==> src/rtl/mc_control_unit_if.sv <==
// Bundle between the multicycle control unit and the instruction/data memory handshakes and datapath selects.
// With MCCU_PERF_EN defined the bundle also carries the retired-instruction counter.
interface mc_control_unit_if #(
    parameter int unsigned OPCODE_W = 6,
    parameter int unsigned FUNCT_W  = 6,
    parameter int unsigned ALUOP_W  = 4
);
    logic [OPCODE_W-1:0] opcode;
    logic [FUNCT_W-1:0]  funct;
    logic                ihit;
    logic                dhit;
    logic                zero;
    logic                iREN;
    logic [1:0]          PC_src;
    logic                Ext_src;
    logic                LUI_src;
    logic [1:0]          portb_src;
    logic [1:0]          RegDst;
    logic [ALUOP_W-1:0]  ALU_op;
    logic                MemRead;
    logic                MemWrite;
    logic [1:0]          MemtoReg;
    logic                RegWrite;
    logic                PC_EN;
    logic                check_over;
    logic                halt;
    logic                timeout_err;
    logic [2:0]          state;
`ifdef MCCU_PERF_EN
    logic [31:0]         instr_count;

    modport master (
        input  opcode, funct, ihit, dhit, zero,
        output iREN, PC_src, Ext_src, LUI_src, portb_src, RegDst, ALU_op, MemRead, MemWrite,
               MemtoReg, RegWrite, PC_EN, check_over, halt, timeout_err, state, instr_count
    );
    modport slave (
        output opcode, funct, ihit, dhit, zero,
        input  iREN, PC_src, Ext_src, LUI_src, portb_src, RegDst, ALU_op, MemRead, MemWrite,
               MemtoReg, RegWrite, PC_EN, check_over, halt, timeout_err, state, instr_count
    );
`else
    modport master (
        input  opcode, funct, ihit, dhit, zero,
        output iREN, PC_src, Ext_src, LUI_src, portb_src, RegDst, ALU_op, MemRead, MemWrite,
               MemtoReg, RegWrite, PC_EN, check_over, halt, timeout_err, state
    );
    modport slave (
        output opcode, funct, ihit, dhit, zero,
        input  iREN, PC_src, Ext_src, LUI_src, portb_src, RegDst, ALU_op, MemRead, MemWrite,
               MemtoReg, RegWrite, PC_EN, check_over, halt, timeout_err, state
    );
`endif
endinterface

==> src/rtl/mc_control_unit.sv <==
// Multicycle MIPS control unit: FETCH/DECODE/EXEC/MEM/WB sequencing with a wait watchdog and sticky halt.
// Optional MCCU_PERF_EN adds a 32-bit retired-instruction counter (instr_count).
//
// state  | meaning
// FETCH  | iREN asserted, waiting for ihit, latches opcode/funct
// DECODE | one idle cycle, selects become valid
// EXEC   | ALU selects valid; branches/jumps/NOPs retire here
// MEM    | MemRead/MemWrite until dhit; SW retires here
// WB     | register write and PC update
// HALT   | terminal, only reset leaves
module mc_control_unit #(
    parameter int unsigned OPCODE_W    = 6,
    parameter int unsigned FUNCT_W     = 6,
    parameter int unsigned ALUOP_W     = 4,
    parameter int unsigned MEM_TIMEOUT = 255,
    parameter int unsigned CNT_W       = 8
) (
    input logic               CLK,
    input logic               nRST,
    mc_control_unit_if.master bus
);
    typedef enum logic [2:0] {FETCH = 3'd0, DECODE = 3'd1, EXEC = 3'd2, MEM = 3'd3, WB = 3'd4, HALT = 3'd5} state_t;
    typedef enum logic [2:0] {C_NOP, C_ALU, C_BEQ, C_BNE, C_J, C_JR, C_JAL, C_LW} cls_base_t;
    typedef enum logic [3:0] {K_NOP, K_ALU, K_BEQ, K_BNE, K_J, K_JR, K_JAL, K_LW, K_SW} cls_t;

    localparam logic [OPCODE_W-1:0] OP_R    = OPCODE_W'('h00);
    localparam logic [OPCODE_W-1:0] OP_J    = OPCODE_W'('h02);
    localparam logic [OPCODE_W-1:0] OP_JAL  = OPCODE_W'('h03);
    localparam logic [OPCODE_W-1:0] OP_BEQ  = OPCODE_W'('h04);
    localparam logic [OPCODE_W-1:0] OP_BNE  = OPCODE_W'('h05);
    localparam logic [OPCODE_W-1:0] OP_LW   = OPCODE_W'('h23);
    localparam logic [OPCODE_W-1:0] OP_SW   = OPCODE_W'('h2B);
    localparam logic [OPCODE_W-1:0] OP_HALT = OPCODE_W'('h3F);
    localparam logic [CNT_W-1:0]    WD_LAST = CNT_W'(MEM_TIMEOUT - 1);

    state_t               cur, nxt;
    cls_t                 cls;
    logic [OPCODE_W-1:0]  op_q;
    logic [FUNCT_W-1:0]   fn_q;
    logic [CNT_W-1:0]     wd_cnt;
    logic                 tout_q, tout_set, wd_hit;
    logic [ALUOP_W-1:0]   d_alu, alu_op;
    logic [1:0]           d_pb, d_pc, d_regdst, d_m2r;
    logic                 d_ext, d_lui, d_ovf;
    logic [1:0]           pc_src, portb_src, reg_dst, mem_to_reg;
    logic                 iren, ext_src, lui_src, mem_read, mem_write, reg_write, pc_en, check_over;

    // Instruction decode from the latched fields only, so selects stay stable after FETCH.
    always_comb begin
        cls = K_NOP; d_alu = '0; d_pb = 2'b00; d_ext = 1'b0; d_lui = 1'b0; d_ovf = 1'b0;
        d_pc = 2'b00; d_regdst = 2'b00; d_m2r = 2'b00;
        if (op_q == OP_R) begin
            cls = K_ALU;
            case (fn_q)
                FUNCT_W'('h00): begin d_alu = ALUOP_W'(0); d_pb = 2'b10; end
                FUNCT_W'('h02): begin d_alu = ALUOP_W'(1); d_pb = 2'b10; end
                FUNCT_W'('h08): begin cls = K_JR; d_pc = 2'b11; end
                FUNCT_W'('h20): begin d_alu = ALUOP_W'(2); d_ovf = 1'b1; end
                FUNCT_W'('h21): d_alu = ALUOP_W'(2);
                FUNCT_W'('h22): begin d_alu = ALUOP_W'(3); d_ovf = 1'b1; end
                FUNCT_W'('h23): d_alu = ALUOP_W'(3);
                FUNCT_W'('h24): d_alu = ALUOP_W'(4);
                FUNCT_W'('h25): d_alu = ALUOP_W'(5);
                FUNCT_W'('h26): d_alu = ALUOP_W'(6);
                FUNCT_W'('h27): d_alu = ALUOP_W'(7);
                FUNCT_W'('h2A): d_alu = ALUOP_W'(8);
                FUNCT_W'('h2B): d_alu = ALUOP_W'(9);
                default:        cls = K_NOP;
            endcase
        end else begin
            d_pb = 2'b01; d_regdst = 2'b01;
            case (op_q)
                OP_J:           begin cls = K_J; d_pc = 2'b10; end
                OP_JAL:         begin cls = K_JAL; d_pc = 2'b10; d_regdst = 2'b10; d_m2r = 2'b10; end
                OP_BEQ:         begin cls = K_BEQ; d_alu = ALUOP_W'(3); d_pb = 2'b00; d_ext = 1'b1; end
                OP_BNE:         begin cls = K_BNE; d_alu = ALUOP_W'(3); d_pb = 2'b00; d_ext = 1'b1; end
                OP_LW:          begin cls = K_LW; d_alu = ALUOP_W'(2); d_ext = 1'b1; d_m2r = 2'b01; end
                OP_SW:          begin cls = K_SW; d_alu = ALUOP_W'(2); d_ext = 1'b1; end
                OPCODE_W'('h08): begin cls = K_ALU; d_alu = ALUOP_W'(2); d_ext = 1'b1; d_ovf = 1'b1; end
                OPCODE_W'('h09): begin cls = K_ALU; d_alu = ALUOP_W'(2); d_ext = 1'b1; end
                OPCODE_W'('h0A): begin cls = K_ALU; d_alu = ALUOP_W'(8); d_ext = 1'b1; end
                OPCODE_W'('h0B): begin cls = K_ALU; d_alu = ALUOP_W'(9); d_ext = 1'b1; end
                OPCODE_W'('h0C): begin cls = K_ALU; d_alu = ALUOP_W'(4); end
                OPCODE_W'('h0D): begin cls = K_ALU; d_alu = ALUOP_W'(5); end
                OPCODE_W'('h0E): begin cls = K_ALU; d_alu = ALUOP_W'(6); end
                OPCODE_W'('h0F): begin cls = K_ALU; d_alu = ALUOP_W'(2); d_lui = 1'b1; end
                default:        begin cls = K_NOP; d_pb = 2'b00; d_regdst = 2'b00; end
            endcase
        end
    end

    assign wd_hit = (MEM_TIMEOUT != 0) && (wd_cnt == WD_LAST);

    always_comb begin
        nxt = cur; tout_set = 1'b0;
        iren = 1'b0; pc_src = 2'b00; ext_src = 1'b0; lui_src = 1'b0; portb_src = 2'b00;
        reg_dst = 2'b00; alu_op = '0; mem_read = 1'b0; mem_write = 1'b0; mem_to_reg = 2'b00;
        reg_write = 1'b0; pc_en = 1'b0; check_over = 1'b0;
        if (cur inside {DECODE, EXEC, MEM, WB}) begin
            pc_src = d_pc; ext_src = d_ext; lui_src = d_lui; portb_src = d_pb;
            reg_dst = d_regdst; alu_op = d_alu; mem_to_reg = d_m2r; check_over = d_ovf;
        end
        case (cur)
            FETCH: begin
                iren = 1'b1;
                if (bus.ihit) nxt = DECODE;
                else if (wd_hit) begin nxt = HALT; tout_set = 1'b1; end
            end
            DECODE: nxt = (op_q == OP_HALT) ? HALT : EXEC;
            EXEC: begin
                case (cls)
                    K_BEQ:        begin pc_src = bus.zero ? 2'b01 : 2'b00; pc_en = 1'b1; nxt = FETCH; end
                    K_BNE:        begin pc_src = bus.zero ? 2'b00 : 2'b01; pc_en = 1'b1; nxt = FETCH; end
                    K_J, K_JR:    begin pc_en = 1'b1; nxt = FETCH; end
                    K_LW, K_SW:   nxt = MEM;
                    K_ALU, K_JAL: nxt = WB;
                    default:      begin pc_src = 2'b00; pc_en = 1'b1; nxt = FETCH; end
                endcase
            end
            MEM: begin
                mem_read  = (cls == K_LW);
                mem_write = (cls == K_SW);
                if (bus.dhit) begin
                    if (cls == K_LW) nxt = WB;
                    else begin pc_en = 1'b1; nxt = FETCH; end
                end else if (wd_hit) begin
                    nxt = HALT; tout_set = 1'b1;
                end
            end
            WB: begin reg_write = 1'b1; pc_en = 1'b1; nxt = FETCH; end
            HALT: nxt = HALT;
            default: nxt = FETCH;
        endcase
    end

    // Watchdog restarts on any state change and saturates rather than wrapping.
    always_ff @(posedge CLK or negedge nRST) begin
        if (!nRST) begin
            cur    <= FETCH;
            op_q   <= '0;
            fn_q   <= '0;
            wd_cnt <= '0;
            tout_q <= 1'b0;
        end else begin
            cur <= nxt;
            if (cur == FETCH && bus.ihit) begin
                op_q <= bus.opcode;
                fn_q <= bus.funct;
            end
            if (nxt != cur) wd_cnt <= '0;
            else if ((cur == FETCH || cur == MEM) && !(&wd_cnt)) wd_cnt <= wd_cnt + CNT_W'(1);
            if (tout_set) tout_q <= 1'b1;
        end
    end

`ifdef MCCU_PERF_EN
    logic [31:0] instr_cnt;
    always_ff @(posedge CLK or negedge nRST) begin
        if (!nRST)      instr_cnt <= '0;
        else if (pc_en) instr_cnt <= instr_cnt + 32'd1;
    end
    assign bus.instr_count = instr_cnt;
`endif

    assign bus.iREN        = iren;
    assign bus.PC_src      = pc_src;
    assign bus.Ext_src     = ext_src;
    assign bus.LUI_src     = lui_src;
    assign bus.portb_src   = portb_src;
    assign bus.RegDst      = reg_dst;
    assign bus.ALU_op      = alu_op;
    assign bus.MemRead     = mem_read;
    assign bus.MemWrite    = mem_write;
    assign bus.MemtoReg    = mem_to_reg;
    assign bus.RegWrite    = reg_write;
    assign bus.PC_EN       = pc_en;
    assign bus.check_over  = check_over;
    assign bus.halt        = (cur == HALT);
    assign bus.timeout_err = tout_q;
    assign bus.state       = cur;
endmodule

==> src/flat_wrapper.sv <==
// flat-port wrapper written by rule: the top's interface ports become plain ports
module mc_control_unit_flat 
#(
    parameter int unsigned OPCODE_W    = 6,
    parameter int unsigned FUNCT_W     = 6,
    parameter int unsigned ALUOP_W     = 4,
    parameter int unsigned MEM_TIMEOUT = 255,
    parameter int unsigned CNT_W       = 8
)
  (CLK, nRST, bus_opcode, bus_funct, bus_ihit, bus_dhit, bus_zero, bus_iREN, bus_PC_src, bus_Ext_src, bus_LUI_src, bus_portb_src, bus_RegDst, bus_ALU_op, bus_MemRead, bus_MemWrite, bus_MemtoReg, bus_RegWrite, bus_PC_EN, bus_check_over, bus_halt, bus_timeout_err, bus_state);
  mc_control_unit_if #(.OPCODE_W(OPCODE_W), .FUNCT_W(FUNCT_W), .ALUOP_W(ALUOP_W)) bus_i ();
  input logic CLK;
  input logic nRST;
  input wire logic [$bits(bus_i.opcode)-1:0] bus_opcode;
  input wire logic [$bits(bus_i.funct)-1:0] bus_funct;
  input wire logic [$bits(bus_i.ihit)-1:0] bus_ihit;
  input wire logic [$bits(bus_i.dhit)-1:0] bus_dhit;
  input wire logic [$bits(bus_i.zero)-1:0] bus_zero;
  output wire logic [$bits(bus_i.iREN)-1:0] bus_iREN;
  output wire logic [$bits(bus_i.PC_src)-1:0] bus_PC_src;
  output wire logic [$bits(bus_i.Ext_src)-1:0] bus_Ext_src;
  output wire logic [$bits(bus_i.LUI_src)-1:0] bus_LUI_src;
  output wire logic [$bits(bus_i.portb_src)-1:0] bus_portb_src;
  output wire logic [$bits(bus_i.RegDst)-1:0] bus_RegDst;
  output wire logic [$bits(bus_i.ALU_op)-1:0] bus_ALU_op;
  output wire logic [$bits(bus_i.MemRead)-1:0] bus_MemRead;
  output wire logic [$bits(bus_i.MemWrite)-1:0] bus_MemWrite;
  output wire logic [$bits(bus_i.MemtoReg)-1:0] bus_MemtoReg;
  output wire logic [$bits(bus_i.RegWrite)-1:0] bus_RegWrite;
  output wire logic [$bits(bus_i.PC_EN)-1:0] bus_PC_EN;
  output wire logic [$bits(bus_i.check_over)-1:0] bus_check_over;
  output wire logic [$bits(bus_i.halt)-1:0] bus_halt;
  output wire logic [$bits(bus_i.timeout_err)-1:0] bus_timeout_err;
  output wire logic [$bits(bus_i.state)-1:0] bus_state;
  assign bus_i.opcode = bus_opcode;
  assign bus_i.funct = bus_funct;
  assign bus_i.ihit = bus_ihit;
  assign bus_i.dhit = bus_dhit;
  assign bus_i.zero = bus_zero;
  assign bus_iREN = bus_i.iREN;
  assign bus_PC_src = bus_i.PC_src;
  assign bus_Ext_src = bus_i.Ext_src;
  assign bus_LUI_src = bus_i.LUI_src;
  assign bus_portb_src = bus_i.portb_src;
  assign bus_RegDst = bus_i.RegDst;
  assign bus_ALU_op = bus_i.ALU_op;
  assign bus_MemRead = bus_i.MemRead;
  assign bus_MemWrite = bus_i.MemWrite;
  assign bus_MemtoReg = bus_i.MemtoReg;
  assign bus_RegWrite = bus_i.RegWrite;
  assign bus_PC_EN = bus_i.PC_EN;
  assign bus_check_over = bus_i.check_over;
  assign bus_halt = bus_i.halt;
  assign bus_timeout_err = bus_i.timeout_err;
  assign bus_state = bus_i.state;
  mc_control_unit #(.OPCODE_W(OPCODE_W), .FUNCT_W(FUNCT_W), .ALUOP_W(ALUOP_W), .MEM_TIMEOUT(MEM_TIMEOUT), .CNT_W(CNT_W)) u_core (.CLK(CLK), .nRST(nRST), .bus(bus_i));
endmodule
==> config.mk <==
export PLATFORM = asap7
export DESIGN_NAME = mc_control_unit_flat
export DESIGN_NICKNAME = d
export VERILOG_FILES = /design/src/rtl/mc_control_unit_if.sv /design/src/rtl/mc_control_unit.sv /design/src/flat_wrapper.sv
export SDC_FILE = /design/constraint.sdc
export NUM_CORES = 1
export LEC_CHECK = 0
export BUFFER_PORTS_ARGS = -buffer_cell BUFx2_ASAP7_75t_R
export CORE_MARGIN = 1
export CORE_UTILIZATION = 25
export CORNER = WC
export DETAILED_ROUTE_END_ITERATION = 10
export MAX_ROUTING_LAYER = M5
export PLACE_DENSITY = 0.55
export RECOVER_POWER = 50
export SYNTH_ARGS = -nofsm -noshare
export SYNTH_HDL_FRONTEND = slang
export SYNTH_SLANG_ARGS = --single-unit
export TNS_END_PERCENT = 5
==> constraint.sdc <==
# times in ps, capacitances in fF
create_clock -name CLK -period 950 [get_ports CLK]
set_input_delay 190 -clock CLK [delete_from_list [all_inputs] [get_ports CLK]]
set_output_delay 190 -clock CLK [all_outputs]
set_load 0.5 [all_outputs]
==> results by group <==
Synthesis
  • Synth Area per Inst: 0.119 sq um
  • Syn Inst Count: 269
  • Synth cell types: 36
  • Top_reg_cell synth: DFFASRHQNx1
  • Post-synth top area cell: DFFASRHQNx1
  • Ranking of synthesized cells by area: DFFASRHQNx1 (28%), AND3x1 (11%), AO21x1 (7.4%)
  • Synth top area share: 28.3%
  • Synth async-reset ratio: 100%
  • Syn. warnings: 1
  • Post-synthesis register bit count: 24
  • Synth Cell Area: 32.1 sq um
  • Sequential area share after synthesis: 28.3%

Finish
  • Fin area: 37.4 sq um
  • Fillers: 643
  • Area of the multi-input gates: 20.2 sq um
  • Share of layout cells above drive strength 1: 34.5%
  • # diodes: 0
  • Commonest non-fill, non-tap cell in the layout: AND3x1
  • Register area: 9.10 sq um
  • Commonest cells after routing, fill and taps aside: AND3x1 (42), BUFx2 (41), AO21x1 (27)
  • Synthesis-to-layout area growth: 16.5%
  • Fin nets: 337
  • Layout Cells excl Fill: 401

Clocking
  • Skew-Pair Late Insertion Delay: 79 ps
  • Hold buffer count at CTS: 0
  • Post-CTS Setup Inserts: 0
  • Clk root buf: BUFx4
  • Htree depth: 1
  • CTS clk-pin slew, worst paths: 43 ps
  • Clk sinks: 24
  • TritonCTS Buffers: 3
  • CTS tree: done
  • Post-CTS sizing: 0
  • Clk buf depth: 2

Route
  • DRT Wirelength: 738 microns
  • Vias: 2557
  • Drt first-iter violations: 78
  • Routed Antenna Nets: 0
  • WL per Instance: 1.84 microns
  • Drt drc: 0
  • Detailed Routing Iterations Pass 1: 2
  • Vias per inst: 6.38

STA
  • Final clock period utilization by the worst path: 77.5%
  • Hold Violations, Final: 0
  • Period minus WS final: 736 ps
  • Max-slew violation count: 0
  • Max Fclk: 1.36 GHz
  • RSZ-0062 raised after global routing: false
  • Final setup vio count: 0
  • Final setup TNS: 0 ps
  • Layout Skew: 6.24 ps
  • Slew margin rel.: 40.8%
  • Slew @ Worst Pin: 189 ps

GRT
  • GRT overflow: 0
  • Vias in the first global route: 2466
  • First-pass GRT wire length: 1170 microns
  • Total track usage: 6.62%
  • Pin count of the biggest net entering global routing: 25

Placed design
  • Total placed cells including tap cells: 397
  • Hpwl dp: 589 microns
  • # port buffers: 41
  • DP Area: 36.9 sq um
  • Routability congestion estimate: 0.572

Setup path
  • Kind of critical path: flip-flop to primary output
  • Critical path arrival: 546 ps
  • Worst Setup End Kind: primary output
  • Critical Path RT: 760 ps
  • Worst setup SP type: flip-flop
  • Worst Path Max Fanout: 15

Power and ir drop
  • Net Switching: 0.0000797 W
  • Power per cell area: 4530 nW/um^2
  • Reg power frac: 28.8%
  • VDD IR max: 1.49 mV
  • Clock power share: 8.7%
  • Switching share of power: 47.0%
  • Internal power: 0.0000895 W
  • Lkg Pwr: 408 nW
  • Gate power share: 62.5%

Outcome
  • Outcome: completed

Floorplan
  • IO Pins: 42
  • Chip height: 13.3 microns
  • Initial Util: 25.7%
  • Rows: 41
  • Core Area: 125 sq um
  • Die area: 178 sq um
  • Width of the chip: 13.3 microns

Flow run
  • Max-cap violations: 0

Worst hold path
  • Worst hold path type: flip-flop to flip-flop
logic make-up (layout without fill, tap and decap cells):
logic type             after synthesis  after routing  share of synthesized area, %
flip-flops                          24             24                          28.3
AND/OR/NAND/NOR                    126            126                          36.7
XOR/XNOR                             9              9                          4.50
other                                1             24                         0.136
buffers and inverters               44             71                          8.49
AO/OA/AOI/OAI                       65             65                          21.8
metal layers:
layer / wire length [microns] / GRT usage (%) / share of wire (%)
M7: 0 / - / 0
M6: 0 / - / 0
M5: 13 / 0.603 / 1.8
M4: 45 / 1.45 / 6.1
M3: 371 / 11.2 / 50
M2: 307 / 11.2 / 42
metrics by stage:
stage	setup WS, ps	hold WS, ps	utilization (%)	total power, W
floorplan	381	90.2	-	0.000142
global placement	318	95.1	29.6	0.000156
detailed placement	313	94.1	29.6	0.000156
CTS	220	92.7	30.0	0.000171
global route	204	99.4	29.9	0.000178
finish	214	92.4	29.9	0.000170
cell type report:
type | instances | area share (%)
flip-flops and latches | 24 | 24.3
inverters | 26 | 3.12
clock buffers | 4 | 1.29
multi-input cells | 200 | 54.1
tie cells | 24 | 2.81
repair buffers | 41 | 7.99
well taps | 82 | 6.39
power by group through the flow:
stage / clock network [W] / logic [W] / registers [W]
floorplan: 0 / 0.000105 / 0.0000378
finish: 0.0000148 / 0.000106 / 0.0000488
CTS: 0.0000149 / 0.000107 / 0.0000491
detailed placement: 0 / 0.000106 / 0.0000497
global placement: 0 / 0.000106 / 0.0000497
global route: 0.0000157 / 0.000112 / 0.0000503
synthesized netlist by cell type, types with 4 or more instances:
cell type    number
AO21x1           27
AND3x1           42
NAND2x1          10
XNOR2x2           5
XOR2x2            4
OR4x1             5
OR5x1             5
AND4x1            6
NOR2x1           15
BUFx3             6
AO32x1            4
BUFx2            10
INVx1            23
AND2x2           20
OR3x1             9
OA21x2           16
DFFASRHQNx1      24
OR2x2             7
worst max-delay path, cell delays in order (launching register included):
cell         delay, ps
DFFASRHQNx1        171
AND2x2              79
XNOR2x2             57
NOR2x1              28
AND2x2              38
AO33x2              60
BUFx2               32
final timing paths:
path                       cells past startpoint                   start  slack, ps                      to
setup reg to reg                               6          u_core.op_q[5]        405        u_core.wd_cnt[7]
hold / removal                                 2  u_core.bus.timeout_err         92  u_core.bus.timeout_err
hold reg to reg                                2  u_core.bus.timeout_err         92  u_core.bus.timeout_err
min in group asynchronous                      1                    nRST        127        u_core.wd_cnt[5]
setup / recovery                               6     u_core.bus.state[1]        214          bus_check_over
max in group asynchronous                      1                    nRST        778          u_core.op_q[3]
flip-flops by register name (all words and copies together) (netlist names):
register,cells
u_core.bus.timeout_err,1
u_core.bus.state,3
u_core.op_q,6
u_core.fn_q,6
u_core.wd_cnt,8
Note: power is estimated with default switching activity, not from simulation.
